**config.mk**
```make
export PLATFORM = ihp-sg13g2
export DESIGN_NAME = spi_host
export DESIGN_NICKNAME = d
export VERILOG_FILES = /design/src/rtl/spi_host.sv
export SDC_FILE = /design/constraint.sdc
export NUM_CORES = 1
export LEC_CHECK = 0
export BUFFER_PORTS_ARGS = -buffer_cell sg13g2_buf_2
export CAP_MARGIN = 15
export CORE_MARGIN = 25
export CORE_UTILIZATION = 40
export CTS_CLUSTER_SIZE = 5
export DETAILED_ROUTE_END_ITERATION = 10
export SLEW_MARGIN = 20
export SYNTH_ARGS = -nofsm -noshare
export SYNTH_HDL_FRONTEND = slang
export SYNTH_SLANG_ARGS = --single-unit
export TNS_END_PERCENT = 30
```
**constraint.sdc**
```tcl
create_clock -name clk_i -period 1.35 [get_ports clk_i]
set_clock_uncertainty 0.15 [all_clocks]
set_input_delay 0.135 -clock clk_i [delete_from_list [all_inputs] [get_ports clk_i]]
set_output_delay 0.135 -clock clk_i [all_outputs]
set_load 0.005 [all_outputs]
```
**src/rtl/spi_host.sv**
```systemverilog
// Mode-0 SPI initiator: sends one 8-bit command per cs-low frame, MSB first.
// One divider counter paces every phase; a 4-bit edge counter walks the 16 spi_clk half-periods.
module spi_host #(
  parameter int CLK_DIV = 4
) (
  input  logic       clk_i,
  input  logic       rst_i,        // synchronous, active-low
  input  logic [7:0] cmd_i,
  input  logic       cmd_valid_i,
  output logic       cmd_ready_o,
  output logic       spi_clk_o,
  output logic       mosi_o,
  output logic       cs_o,
  output logic       done_o
);

  typedef enum logic [2:0] {
    IDLE  = 3'd0,
    SETUP = 3'd1,
    SHIFT = 3'd2,
    HOLD  = 3'd3,
    GAP   = 3'd4
  } state_t;

  localparam logic [7:0] TC = 8'(CLK_DIV - 1);

  state_t     state_q;
  logic [7:0] cnt_q;
  logic [3:0] edge_q;
  logic [7:0] sr_q;
  logic       spi_clk_q;
  logic       mosi_q;
  logic       cs_q;
  logic       done_q;
  logic       tc;

  assign tc = (cnt_q == TC);

  always_ff @(posedge clk_i) begin
    if (!rst_i) begin
      state_q   <= IDLE;
      cnt_q     <= '0;
      edge_q    <= '0;
      sr_q      <= '0;
      spi_clk_q <= 1'b0;
      mosi_q    <= 1'b0;
      cs_q      <= 1'b1;
      done_q    <= 1'b0;
    end else begin
      done_q <= 1'b0;
      case (state_q)
        IDLE: begin
          cnt_q <= '0;
          if (cmd_valid_i) begin
            state_q <= SETUP;
            sr_q    <= cmd_i;
            mosi_q  <= cmd_i[7];
            cs_q    <= 1'b0;
          end
        end
        SETUP: begin
          if (tc) begin
            cnt_q     <= '0;
            edge_q    <= '0;
            spi_clk_q <= 1'b1;
            state_q   <= SHIFT;
          end else begin
            cnt_q <= cnt_q + 8'd1;
          end
        end
        SHIFT: begin
          if (tc) begin
            cnt_q <= '0;
            // Half-period 15 is the low phase after the last fall; leave without toggling.
            if (edge_q == 4'd15) begin
              edge_q  <= '0;
              state_q <= HOLD;
            end else begin
              edge_q    <= edge_q + 4'd1;
              spi_clk_q <= ~spi_clk_q;
              if (spi_clk_q && edge_q != 4'd14) begin
                sr_q   <= {sr_q[6:0], 1'b0};
                mosi_q <= sr_q[6];
              end
            end
          end else begin
            cnt_q <= cnt_q + 8'd1;
          end
        end
        HOLD: begin
          if (tc) begin
            cnt_q   <= '0;
            cs_q    <= 1'b1;
            done_q  <= 1'b1;
            mosi_q  <= 1'b0;
            state_q <= GAP;
          end else begin
            cnt_q <= cnt_q + 8'd1;
          end
        end
        GAP: begin
          if (tc) begin
            cnt_q   <= '0;
            state_q <= IDLE;
          end else begin
            cnt_q <= cnt_q + 8'd1;
          end
        end
        default: state_q <= IDLE;
      endcase
    end
  end

  assign cmd_ready_o = (state_q == IDLE);
  assign spi_clk_o   = spi_clk_q;
  assign mosi_o      = mosi_q;
  assign cs_o        = cs_q;
  assign done_o      = done_q;

endmodule

```
**ihp-sg13g2_excerpts/config.mk**
```make
# From ihp-sg13g2/config.mk (excerpt)
# A value set with ?= is a default, which the design's own settings replace.
export DONT_USE_CELLS += \
sg13g2_lgcp_1 \
sg13g2_sighold \
sg13g2_slgcp_1 \
sg13g2_dfrbp_2
export MIN_ROUTING_LAYER    ?= Metal2
export MAX_ROUTING_LAYER    ?= Metal5
```
**ihp-sg13g2_excerpts/tech.lef**
```lef
# From ihp-sg13g2/lef/sg13g2_tech.lef (excerpt)
LAYER Metal1
  TYPE ROUTING ;
  DIRECTION HORIZONTAL ;
  PITCH 0.42 ;
  WIDTH 0.16 ;
END Metal1
LAYER Metal2
  TYPE ROUTING ;
  DIRECTION VERTICAL ;
  PITCH 0.48 ;
  WIDTH 0.20 ;
END Metal2
LAYER Metal3
  TYPE ROUTING ;
  DIRECTION HORIZONTAL ;
  PITCH 0.42 ;
  WIDTH 0.20 ;
END Metal3
LAYER Metal4
  TYPE ROUTING ;
  DIRECTION VERTICAL ;
  PITCH 0.48 ;
  WIDTH 0.20 ;
END Metal4
LAYER Metal5
  TYPE ROUTING ;
  DIRECTION HORIZONTAL ;
  PITCH 0.42 ;
  WIDTH 0.20 ;
END Metal5
# From ihp-sg13g2/lef/sg13g2_stdcell.lef (excerpt)
SITE CoreSite
  CLASS CORE ;
  SIZE 0.48 BY 3.78 ;
END CoreSite
```
**ihp-sg13g2_excerpts/setRC.tcl**
```tcl
# From ihp-sg13g2/setRC.tcl (excerpt)
# Resistance in kohm and capacitance in pF, per um of wire. Final timing uses extracted values instead.
set_layer_rc -layer Metal2 -resistance 2.53519E-03 -capacitance 1.69121E-04
set_layer_rc -layer Metal3 -resistance 1.54329E-03 -capacitance 1.82832E-04
set_layer_rc -layer Metal4 -resistance 6.31424E-04 -capacitance 1.66454E-04
set_layer_rc -layer Metal5 -resistance 6.84051E-04 -capacitance 8.57431E-05
set_wire_rc -signal -resistance 2.07259E-03 -capacitance 1.73072E-04
set_wire_rc -clock -resistance 2.48603E-03 -capacitance 1.44812E-04
```
**ihp-sg13g2_excerpts/cells.lib**
```liberty
/* Excerpt of the cell library that the flow read, with its values unchanged. It holds, for a
   selection of cell families, the type with the most total area after synthesis of run 1. It also
   covers part of the worst setup path after layout of run 1. Some of that path's arcs have their
   delay table, with only the index points near the path's slews and loads. Further tables are
   examples, with their first few index points only. Everything else is left out. */
/* ihp-sg13g2/lib/sg13g2_stdcell_typ_1p20V_25C.lib */
library (sg13g2_stdcell_typ_1p20V_25C) {
  delay_model : table_lookup;
  capacitive_load_unit (1,pf);
  leakage_power_unit : "1pW";
  time_unit : "1ns";
  voltage_unit : "1V";
  nom_temperature : 25;
  nom_voltage : 1.2;
  operating_conditions (sg13g2_stdcell_typ_1p20V_25C) {
    process : 1;
    temperature : 25;
    voltage : 1.2;
  }
  lu_table_template (TIMING_DELAY_7x7ds1) {
    variable_1 : input_net_transition;
    variable_2 : total_output_net_capacitance;
  }
  power_lut_template (passive_POWER_7x1ds1) {
    variable_1 : input_transition_time;
  }
  cell (sg13g2_a21oi_1) {
    area : 9.072;
    cell_leakage_power : 114.477;
    pin (Y) {
      direction : "output";
      function : "!((A1*A2)+B1)";
      timing () {
        related_pin : "A1";
        timing_sense : negative_unate;
        timing_type : combinational;
        cell_fall (TIMING_DELAY_7x7ds1) {
          index_1 ("0.0186, 0.0966, 0.174");
          index_2 ("0.001, 0.0234, 0.039");
          values ( \
            "0.0394872, 0.134277, 0.198303", \
            "0.0686326, 0.176287, 0.240891", \
            "0.0868663, 0.213236, 0.281434" \
          );
        }
      }
    }
    pin (A1) {
      direction : "input";
      capacitance : 0.00301392;
    }
    pin (A2) {
      direction : "input";
      capacitance : 0.00304949;
    }
    pin (B1) {
      direction : "input";
      capacitance : 0.00287829;
    }
  }
  cell (sg13g2_and3_1) {
    area : 12.7008;
    pin (X) {
      direction : "output";
      function : "(A*B*C)";
      timing () {
        related_pin : "B";
        timing_sense : positive_unate;
        timing_type : combinational;
        cell_rise (TIMING_DELAY_7x7ds1) {
          index_1 ("0.0186, 0.0966, 0.174, 0.3294");
          index_2 ("0.001, 0.0234");
          values ( \
            "0.0991048, 0.174572", \
            "0.129781, 0.205969", \
            "0.152556, 0.230409", \
            "0.186527, 0.267492" \
          );
        }
      }
    }
    pin (A) {
      direction : "input";
      capacitance : 0.00253572;
    }
    pin (B) {
      direction : "input";
      capacitance : 0.00251441;
    }
    pin (C) {
      direction : "input";
      capacitance : 0.00252248;
    }
  }
  cell (sg13g2_buf_1) {
    area : 7.2576;
    pin (X) {
      direction : "output";
      function : "A";
      timing () {
        related_pin : "A";
        timing_sense : positive_unate;
        timing_type : combinational;
        cell_fall (TIMING_DELAY_7x7ds1) {
          index_1 ("0.0186, 0.0966");
          index_2 ("0.001, 0.0234, 0.039");
          values ( \
            "0.0526983, 0.107891, 0.142774", \
            "0.0854813, 0.142136, 0.177085" \
          );
        }
      }
    }
    pin (A) {
      direction : "input";
      capacitance : 0.00226339;
    }
  }
  cell (sg13g2_dfrbpq_1) {
    area : 48.9888;
    cell_leakage_power : 510.516;
    pin (Q) {
      direction : "output";
      function : "IQ";
      timing () {
        related_pin : "CLK";
        timing_sense : non_unate;
        timing_type : rising_edge;
        cell_fall (TIMING_DELAY_7x7ds1) {
          index_1 ("0.0186, 0.0966");
          index_2 ("0.001, 0.0234");
          values ( \
            "0.154285, 0.209118", \
            "0.191894, 0.246853" \
          );
        }
      }
    }
    pin (CLK) {
      direction : "input";
      capacitance : 0.00276968;
      internal_power () {
        rise_power (passive_POWER_7x1ds1) {
          index_1 ("0.0186, 0.0966");
          values ( \
            "0.0110468, 0.0106605" \
          );
        }
      }
    }
    pin (D) {
      direction : "input";
      capacitance : 0.00141962;
    }
    pin (RESET_B) {
      direction : "input";
      capacitance : 0.00508666;
    }
    ff (IQ,IQN) {
      clear : "RESET_B'";
      clocked_on : "CLK";
      next_state : "D";
    }
  }
  cell (sg13g2_nand3_1) {
    area : 9.072;
    pin (Y) {
      direction : "output";
      function : "!(A*B*C)";
      timing () {
        related_pin : "B";
        timing_sense : negative_unate;
        timing_type : combinational;
        cell_fall (TIMING_DELAY_7x7ds1) {
          index_1 ("0.0186, 0.0966");
          index_2 ("0.001, 0.0234");
          values ( \
            "0.0533148, 0.188643", \
            "0.0793009, 0.223065" \
          );
        }
      }
    }
    pin (A) {
      direction : "input";
      capacitance : 0.00287977;
    }
    pin (B) {
      direction : "input";
      capacitance : 0.00300949;
    }
    pin (C) {
      direction : "input";
      capacitance : 0.00297917;
    }
  }
  cell (sg13g2_nor2_1) {
    area : 7.2576;
    cell_leakage_power : 82.9235;
    pin (Y) {
      direction : "output";
      function : "!(A+B)";
    }
    pin (A) {
      direction : "input";
      capacitance : 0.00304068;
    }
    pin (B) {
      direction : "input";
      capacitance : 0.00291906;
    }
  }
}
```
[The excerpt's cells in the synthesized netlist of run 1]
Instances and area
  dfrbpq_1: number 26, total area 1273.7 um^2
  nor2_1: number 26, total area 188.7 um^2
  a21oi_1: number 13, total area 117.9 um^2
  and3_1: number 5, total area 63.5 um^2
  nand3_1: number 6, total area 54.4 um^2
  buf_1: number 5, total area 36.3 um^2
  types not in the excerpt (22): number 85, total area 869.0 um^2
  total: number 166, total area 2603.6 um^2

[Cell delays on the worst setup path of the routed design of run 1]
With extracted wires. A load is pins plus wire; the timer also models wire resistance, so a delay can differ from the table's value at that load.
Launch
  path type: register to register
  clock arrival at the launching flip-flop: 0.1932 ns
Arcs
  dfrbpq_1: pins CLK -> Q, edges rise -> fall, input wire delay 0.0000 ns, slew at the input 0.0455 ns, fanout 2, output load 0.0095 pF, arc delay 0.1881 ns, output arrival 0.3813 ns
  nor4_2: pins A -> Y, edges fall -> rise, input wire delay 0.0001 ns, slew at the input 0.0379 ns, fanout 3, output load 0.0107 pF, arc delay 0.1760 ns, output arrival 0.5573 ns
  and3_1: pins B -> X, edges rise -> rise, input wire delay 0.0001 ns, slew at the input 0.1488 ns, fanout 3, output load 0.0138 pF, arc delay 0.1892 ns, output arrival 0.7466 ns
  nand3_1: pins B -> Y, edges rise -> fall, input wire delay 0.0002 ns, slew at the input 0.0733 ns, fanout 2, output load 0.0082 pF, arc delay 0.1168 ns, output arrival 0.8636 ns
  buf_1: pins A -> X, edges fall -> fall, input wire delay 0.0000 ns, slew at the input 0.0962 ns, fanout 4, output load 0.0167 pF, arc delay 0.1250 ns, output arrival 0.9886 ns
  o21ai_1: pins A1 -> Y, edges fall -> rise, input wire delay 0.0001 ns, slew at the input 0.0611 ns, fanout 1, output load 0.0041 pF, arc delay 0.1046 ns, output arrival 1.0933 ns
  a21oi_1: pins A1 -> Y, edges rise -> fall, input wire delay 0.0000 ns, slew at the input 0.0789 ns, fanout 1, output load 0.0024 pF, arc delay 0.0686 ns, output arrival 1.1619 ns
End of the path
  arrival time: 1.1619 ns
  required time: 1.2786 ns
  path slack: 0.1167 ns

==> results.yml, run 1 <==
timing:
  finalMaxSlewViolations: 0
  setup_violations: 0
  fin_setup_tns_ns: 0
  slew_headroom: 0.9012
  drv_fanout: 0
  hold_ws_ns: -0.003313
  post-route-period-util: 0.9135
  clock.fmax_ghz: 0.8108
  tightestPinTransition_ns: 0.2478
  finalCriticalPeriod_ns: 1.233
  hold_viol: 1
worst_setup_path:
  crit_path_end_kind: "flop"
  cp.arrival_ns: 1.16
  path_max_fanout: 4
  critPathRequiredTime_ns: 1.28
  critical_path_class: "reg2reg"
  worst_setup_path_start_kind: "flop"
detailed_routing:
  routedWlPerCell_um: 19.01
  routed_wl_mm: 4.297
  drc: 0
  via_per_inst: 5.478
  metal4_length_um: 116
  vias: 1238
  first_iter_violations: 76
  wl_metal2_mm: 2.180
  ant_nets: 0
  drtPass1Iterations: 4
  wl_metal3_mm: 2.001
synthesis:
  synth_cell_types: 28
  yosysWarnings: 1
  avgSynthCellArea_um2: 15.68
  synthCells: 166
  ys_seq_area_frac: 0.4892
  synth_area_mm2: 0.002604
  ys_ff_latch: 26
die:
  core_mm2: 0.006060
  ios: 16
  initial_utilization: 0.4296
  num_rows: 20
  die_x_um: 130.7
  taps: 0
  dieArea_mm2: 0.01708
  die_y_um: 130.7
placement:
  dp.cells: 218
  dpl.hpwl_mm: 3.472
  io_buffer_count: 15
  place_congestion: 0.4915
grt:
  grt_pass1_wl_mm: 7.128
  overflow: 0
  grtUsageTotal: 0.03582
  grt_pass1_vias: 1275
  antenna_found_initial: 0
  grt_max_degree: 9
clock_network:
  hold_buffers: 0
  cts.clk_slew.worst_paths_ns: 0.05
  cts_buffers: 5
  cts_max_level: 2
  insertion_delay_ns: 0.20
  clock_path_buffers: 2
  clock-root-buffer: "buf_4"
  cts_tree: "done"
  cts.sinks: 26
power_and_ir_drop:
  peakVddDrop_v: 0.006108
  power.density_mw_per_mm2: 473.9
  p_leak_nw: 194.6
finish:
  drive_gt1_frac: 0.1283
  nFillCells: 361
  multi_input_area_mm2: 0.001214
  area_delta_synth_final_pct: 19.09
  antennaDiodeCount: 0
  layoutNonFillerInstCount: 226
  seqCellArea_mm2: 0.001276
  mostFrequentLayoutCells: "nor2_1 (26), tiehi (26), dfrbpq_1 (25)"
  num-nets-final: 237
run_status:
  status: "finished, violations left"
  violations: "negative hold slack"
run:
  maxCapViolations: 0
min_path:
  hold_path.class: "in2reg"
stage by stage:
step	power, mW	worst slack (ns)	cell area, um^2	hold WS, ns	utilization
after global routing	1.521	-0.007437	3101	0.0005048	0.5117
after floorplan	1.150	0.05483	2785	0.05036	-
final	1.470	0.1167	3101	-0.003313	0.5117
after global placement	1.177	0.05192	2985	0.1524	0.4925
after detailed placement	1.179	0.01226	2985	0.1570	0.4925
after CTS	1.482	0.02950	3079	0.002589	0.5081
worst max-delay path: stages (launching register included):
cell and delay [ns]:
dfrbpq_1 0.19, nor4_2 0.18, and3_1 0.19, nand3_1 0.12, buf_1 0.13, o21ai_1 0.10, a21oi_1 0.07
final timing paths:
| check | start | to | cells after the start | slack [ns] |
|---|---|---|---|---|
| min | rst_i | cs_o | 2 | -0.003 |
| min reg2reg | sr_q[3] | sr_q[3] | 2 | 0.17 |
| max reg2reg | cnt_q[3] | edge_q[1] | 6 | 0.12 |
| max | cnt_q[3] | edge_q[1] | 6 | 0.12 |
cell usage after synthesis (all sizes together):
library cell,number,share of area
xor2,3,0.017
nor3,11,0.041
a22oi,2,0.0083
dfrbpq,26,0.49
nand2,7,0.020
buf,7,0.035
tiehi,1,0.0028
nand2b,4,0.014
nand4,5,0.021
and2,9,0.031
and3,5,0.024
nor2,26,0.072
inv,7,0.015
and4,1,0.0056
nand3b,1,0.0049
mux2,1,0.0070
xnor2,6,0.033
nor4,1,0.0042
o21ai,13,0.045
a21o,1,0.0049
or4,1,0.0056
nor2b,8,0.028
or3,1,0.0049
a21oi,13,0.045
nand3,6,0.021
sequential cells by signal (all words and copies together) (netlist names):
signal     count
cnt_q          8
sr_q           7
edge_q         4
state_q        3
cs_o           1
done_o         1
mosi_o         1
spi_clk_o      1
where the power goes:
group          switching (mW)  internal [mW]
Sequential            0.00999           1.06
Combinational          0.0471         0.0446
Clock                   0.162          0.141
Total                   0.219           1.25
per-layer routing:
layer / share of wire / up-vias / GRT usage
Metal3: 0.47 / 25 / 0.05876
Metal1: - / 680 / -
Metal2: 0.51 / 533 / 0.08705
Metal4: 0.027 / 0 / 0.0005244
Metal5: 0 / - / 0
timing repair:
action / 4_1_cts / 5_1_grt
cloned: 0 / 0
setup endpoints to repair: 1 / 8
hold endpoints to repair: 0 / 0
resized for setup: 1 / 6
setup buffers: 0 / 1
pin swaps: 0 / 1
cell type report:
class | count | share of cell area
flip-flops and latches | 26 | 0.4114
tie cells | 26 | 0.06085
clock buffers | 5 | 0.02341
repair buffers | 35 | 0.09713
inverters | 7 | 0.01229
clock inverters | 2 | 0.003511
multi-input cells | 125 | 0.3915
cells by family (layout without fill, tap and decap cells):
kind of cell	count (synthesis)	count (layout)	share of synthesized area
other	1	26	0.002788
muxes	1	1	0.006969
xor gates and xnor gates	9	9	0.05018
DFF	26	26	0.4892
and+or+nand+nor	86	86	0.2976
buffers and inverters	14	49	0.04948
AOI/OAI and AO/OA	29	29	0.1038
Note: power is estimated with default switching activity, not from simulation.
==> run 2, diff against run 1 <==
--- a/config.mk
+++ b/config.mk
@@ -11,6 +11,7 @@
 export CORE_UTILIZATION = 40
 export CTS_CLUSTER_SIZE = 5
 export DETAILED_ROUTE_END_ITERATION = 10
+export PLACE_DENSITY_LB_ADDON = 0.1
 export SLEW_MARGIN = 20
 export SYNTH_ARGS = -nofsm -noshare
 export SYNTH_HDL_FRONTEND = slang
==> run 2 against run 1 <==
The flow now finishes without violations. Routed wire length up 0.67%. Sequential power barely moved. Sequential share of layout area did not move. Die area stayed put.
==> results.yml, run 2 (synthesized netlist as in run 1, its figures left out) <==
run_status:
  status: "finished clean"
run:
  maxCapViolations: 0
worst_setup_path:
  crit_slowest_cell: "dfrbpq_1"
  critical_path_class: "reg2reg"
  crit_path_end_kind: "flop"
  critPathRequiredTime_ns: 1.28
  worst_setup_path_start_kind: "flop"
  worstPathCellList: "nor4_2 -> buf_1 -> nand4_1 -> a21oi_1 -> or3_1 -> and3_1"
  cp.depth: 6
  cp-startpoint: "cnt_q[6]"
  path_max_fanout: 3
  reg2reg_depth: 6
  cp.arrival_ns: 1.19
  worst_path_dominant_cell_family: "simple AND/OR/NAND/NOR gates"
  critPathMaxStageDelay_ns: 0.20
  rr_endpoint: "mosi_o"
  r2r_start: "cnt_q[6]"
  critPathBufInv: 1
  rrSetupSlack_ns: 0.09
clock_network:
  clock_path_buffers: 2
  insertion_delay_ns: 0.19
  clock-root-buffer: "buf_4"
  cts_max_level: 2
  cts_buffers: 5
  cts.sinks: 26
  cts.clk_slew.worst_paths_ns: 0.05
  cts_tree: "done"
grt:
  grt_max_degree: 9
  grtUsageTotal: 0.03663
  grt_pass1_wl_mm: 7.293
  overflow: 0
  antenna_found_initial: 0
  grt_pass1_vias: 1281
die:
  taps: 0
  dieArea_mm2: 0.01708
  ios: 16
  num_rows: 20
  core_mm2: 0.006060
  die_y_um: 130.7
  initial_utilization: 0.4296
  die_x_um: 130.7
placement:
  pre_cts_ws_ns: -0.01483
  io_buffer_count: 15
  dpl.hpwl_mm: 3.437
  place_congestion: 0.4643
  dp.cells: 218
detailed_routing:
  via_per_inst: 5.322
  ant_nets: 0
  maxUsedRoutingLayer: "Metal4"
  wl_metal2_mm: 2.281
  drc: 0
  vias: 1208
  first_iter_violations: 52
  routed_wl_mm: 4.326
  wl_metal3_mm: 1.968
  routedWlPerCell_um: 19.06
  drtPass1Iterations: 4
  metal4_length_um: 76
min_path:
  holdPathEnd: "sr_q[1]"
  whs_path_depth: 4
  hold_path.class: "in2reg"
  worstHoldStart: "cmd_i[1]"
finish:
  mostFrequentLayoutCells: "nor2_1 (26), tiehi (26), dfrbpq_1 (25)"
  top_register: "cnt_q"
  antennaDiodeCount: 0
  area_delta_synth_final_pct: 19.09
  largest_reg_flops: 8
  layoutNonFillerInstCount: 227
  drive_gt1_frac: 0.1189
  top_regs: "cnt_q: 8 flops, sr_q: 7 flops, edge_q: 4 flops"
  num-nets-final: 238
timing:
  hold_ws_ns: 0.06286
  finalMaxSlewViolations: 0
  tightestPinTransition_ns: 0.2604
  fin_ws_ns: 0.09148
  post-route-period-util: 0.9322
  rsz0062_at_grt: "no"
  drv_fanout: 0
  setup_violations: 0
  hold_viol: 0
  slew_headroom: 0.8962
  finalCriticalPeriod_ns: 1.259
  clock.fmax_ghz: 0.7946
power_and_ir_drop:
  power.density_mw_per_mm2: 472.5
  peakVddDrop_v: 0.003228
  p_total_mw: 1.465
  p_leak_nw: 192.8
## run 2: routing by layer
layer	GRT usage	vias to the layer above
Metal1	-	681
Metal2	0.08679	517
Metal3	0.06223	10
Metal4	0	0
Metal5	0	-
## run 2: worst max path at each step
| stage | endpoint | slack [ns] |
|---|---|---|
| after global placement | sr_q[2] | 0.02 |
| after CTS | sr_q[3] | 0.04 |
| final | mosi_o | 0.09 |
| after global routing | sr_q[3] | 0.001 |
| after floorplan | cnt_q[7] | 0.05 |
| after detailed placement | sr_q[3] | -0.01 |
## run 2: cell type report
| class | count | area [um^2] |
|---|---|---|
| Fill cell | 376 | 2959 |
| Sequential cell | 26 | 1276 |
| Multi-Input combinational cell | 125 | 1208 |
| Timing Repair Buffer | 36 | 306.6 |
| Tie cell | 26 | 188.7 |
| Clock buffer | 5 | 72.58 |
| Inverter | 7 | 38.10 |
| Clock inverter | 2 | 10.89 |
## run 2: worst register-to-register path, stage delays in order (launching register included)
cell      delay (ns)
dfrbpq_1        0.20
nor4_2          0.18
buf_1           0.11
nand4_1         0.16
a21oi_1         0.13
or3_1           0.10
and3_1          0.12
## run 2: metrics by stage
stage	setup TNS [ns]	instance area [um^2]	utilization
floorplan	0	2785	-
global placement	0	2977	0.4913
detailed placement	-0.01483	2977	0.4913
CTS	0	3088	0.5096
global route	0	3101	0.5117
finish	0	3101	0.5117
## run 2: where the power goes
part	internal, mW	total [mW]	switching (mW)
clock	0.141	0.302	0.161
sequential	1.06	1.07	0.0102
combinational	0.0424	0.0882	0.0458
## run 2: repair_timing
action,CTS,global route
gates resized for setup,1,3
setup buffers,0,1
hold buffers,1,0
pin swaps,0,1
endpoints found under the setup margin,4,8
gates cloned,0,0
endpoints found under the hold margin,2,0
==> run 3, diff against run 2 <==
--- a/config.mk
+++ b/config.mk
@@ -7,7 +7,7 @@
 export LEC_CHECK = 0
 export BUFFER_PORTS_ARGS = -buffer_cell sg13g2_buf_2
 export CAP_MARGIN = 15
-export CORE_MARGIN = 25
+export CORE_MARGIN = 20
 export CORE_UTILIZATION = 40
 export CTS_CLUSTER_SIZE = 5
 export DETAILED_ROUTE_END_ITERATION = 10
==> run 3 against run 2 <==
Setup slack improved by 0.017 ns. Critical path type unchanged. Maximum frequency increased by 1.4%. Hold slack got worse by 0.0055 ns. Clock-buffer cell count unchanged. Largest power group unchanged. Sequential cell count unchanged. First-iteration DRC count decreased by 17%. Sequential power about the same.
==> results.yml, run 3 (synthesized netlist as in run 1, its figures left out) <==
worst_setup_path:
  critPathRequiredTime_ns: 1.28
  r2r_start: "state_q[1]"
  crit_path_end_kind: "flop"
  worst_setup_path_start_kind: "flop"
  cp.arrival_ns: 1.17
  rr_endpoint: "edge_q[1]"
  rrSetupSlack_ns: 0.11
  critical_path_class: "reg2reg"
  path_max_fanout: 8
  reg2reg_depth: 6
clock_network:
  cts.sinks: 26
  cts_tree: "done"
  insertion_delay_ns: 0.20
  clock-root-buffer: "buf_4"
  cts_max_level: 2
  cts_buffers: 5
  clock_path_buffers: 2
  cts.clk_slew.worst_paths_ns: 0.05
placement:
  place_area_mm2: 0.002983
  place_congestion: 0.4807
  dp.cells: 219
  pre_cts_ws_ns: 0.01771
  io_buffer_count: 15
  dpl.hpwl_mm: 3.409
power_and_ir_drop:
  peakVddDrop_v: 0.004542
  p_total_mw: 1.468
  power.density_mw_per_mm2: 469.0
  p_leak_nw: 189.8
finish:
  num-nets-final: 240
  largest_reg_flops: 8
  layoutNonFillerInstCount: 229
  nFillCells: 375
  seqCellArea_mm2: 0.001274
  area_delta_synth_final_pct: 20.21
  finalInstanceArea_mm2: 0.003130
  top_regs: "cnt_q: 8 flops, sr_q: 7 flops, edge_q: 4 flops"
  multi_input_area_mm2: 0.001214
  drive_gt1_frac: 0.1310
  antennaDiodeCount: 0
  mostFrequentLayoutCells: "nor2_1 (26), dfrbpq_1 (26), tiehi (26)"
  top_register: "cnt_q"
timing:
  fin_setup_tns_ns: 0
  rsz0062_at_grt: "no"
  drv_fanout: 0
  fin_ws_ns: 0.1087
  finalMaxSlewViolations: 0
  setup_violations: 0
  clock.fmax_ghz: 0.8056
  slew_headroom: 0.9018
  hold_viol: 0
  finalCriticalPeriod_ns: 1.241
  tightestPinTransition_ns: 0.2463
  post-route-period-util: 0.9195
grt:
  grt_max_degree: 9
  grt_pass1_vias: 1310
  grt_pass1_wl_mm: 7.329
  overflow: 0
  antenna_found_initial: 0
  grtUsageTotal: 0.04554
die:
  core_mm2: 0.006060
  num_rows: 20
  initial_utilization: 0.4296
  taps: 0
  ios: 16
  die_x_um: 120.7
  die_y_um: 120.7
  dieArea_mm2: 0.01456
min_path:
  worstHoldStart: "cmd_i[1]"
  hold_path.class: "in2reg"
  whs_path_depth: 4
  holdPathEnd: "sr_q[1]"
run:
  maxCapViolations: 0
detailed_routing:
  first_iter_violations: 43
  drtPass1Iterations: 4
  routedWlPerCell_um: 19.07
  ant_nets: 0
  drc: 0
  vias: 1233
  via_per_inst: 5.384
  routed_wl_mm: 4.368
run_status:
  status: "finished clean"
==> run 3: metal layers <==
layer   global-route usage  wire length, um  vias up  share of wire
Metal1                   -                -      685              -
Metal2              0.1138             2290      527           0.52
Metal3             0.07330             1959       21           0.45
Metal4                   0              118        0          0.027
Metal5                   0                0        -              0
==> run 3: power breakdown <==
part,internal (mW),switching [mW]
Clock,0.141,0.164
Sequential,1.06,0.00951
Combinational,0.0428,0.0462
==> run 3: layout make-up <==
cell class                      instances  share of cell area
Clock inverter                          2            0.003478
Timing Repair Buffer                   38              0.1061
Multi-Input combinational cell        125              0.3878
Tie cell                               26             0.06029
Sequential cell                        26              0.4070
Inverter                                7             0.01217
Clock buffer                            5             0.02319
==> run 3: worst max path at each step <==
| stage | from | end | slack [ns] | cells past startpoint |
|---|---|---|---|---|
| 2_1_floorplan | state_q[0] | cnt_q[7] | 0.05 | 6 |
| 3_3_place_gp | cnt_q[6] | sr_q[3] | 0.06 | 6 |
| 3_5_place_dp | cnt_q[6] | sr_q[3] | 0.02 | 6 |
| 4_1_cts | cnt_q[6] | sr_q[3] | 0.003 | 6 |
| 5_1_grt | state_q[1] | sr_q[3] | 0.001 | 6 |
| 6_report | state_q[1] | edge_q[1] | 0.11 | 6 |
==> run 3: critical path, stage by stage (launching register included) <==
cell and delay [ns]:
dfrbpq_1 0.27, buf_4 0.17, xor2_1 0.11, nand3_1 0.13, buf_1 0.13, o21ai_1 0.11, a21oi_1 0.07
==> run 3: per-stage QoR <==
step	hold slack, ns	utilization
2_1_floorplan	0.05036	-
3_3_place_gp	0.1492	0.4922
3_5_place_dp	0.1570	0.4922
4_1_cts	0.04826	0.5087
5_1_grt	0.05908	0.5165
6_report	0.05736	0.5165
==> run 3: repair_timing <==
item | in CTS | in global routing
hold buffers | 1 | 0
setup buffers | 0 | 2
hold endpoints to repair | 1 | 0
setup endpoints to repair | 0 | 16
gates resized for setup | 0 | 5
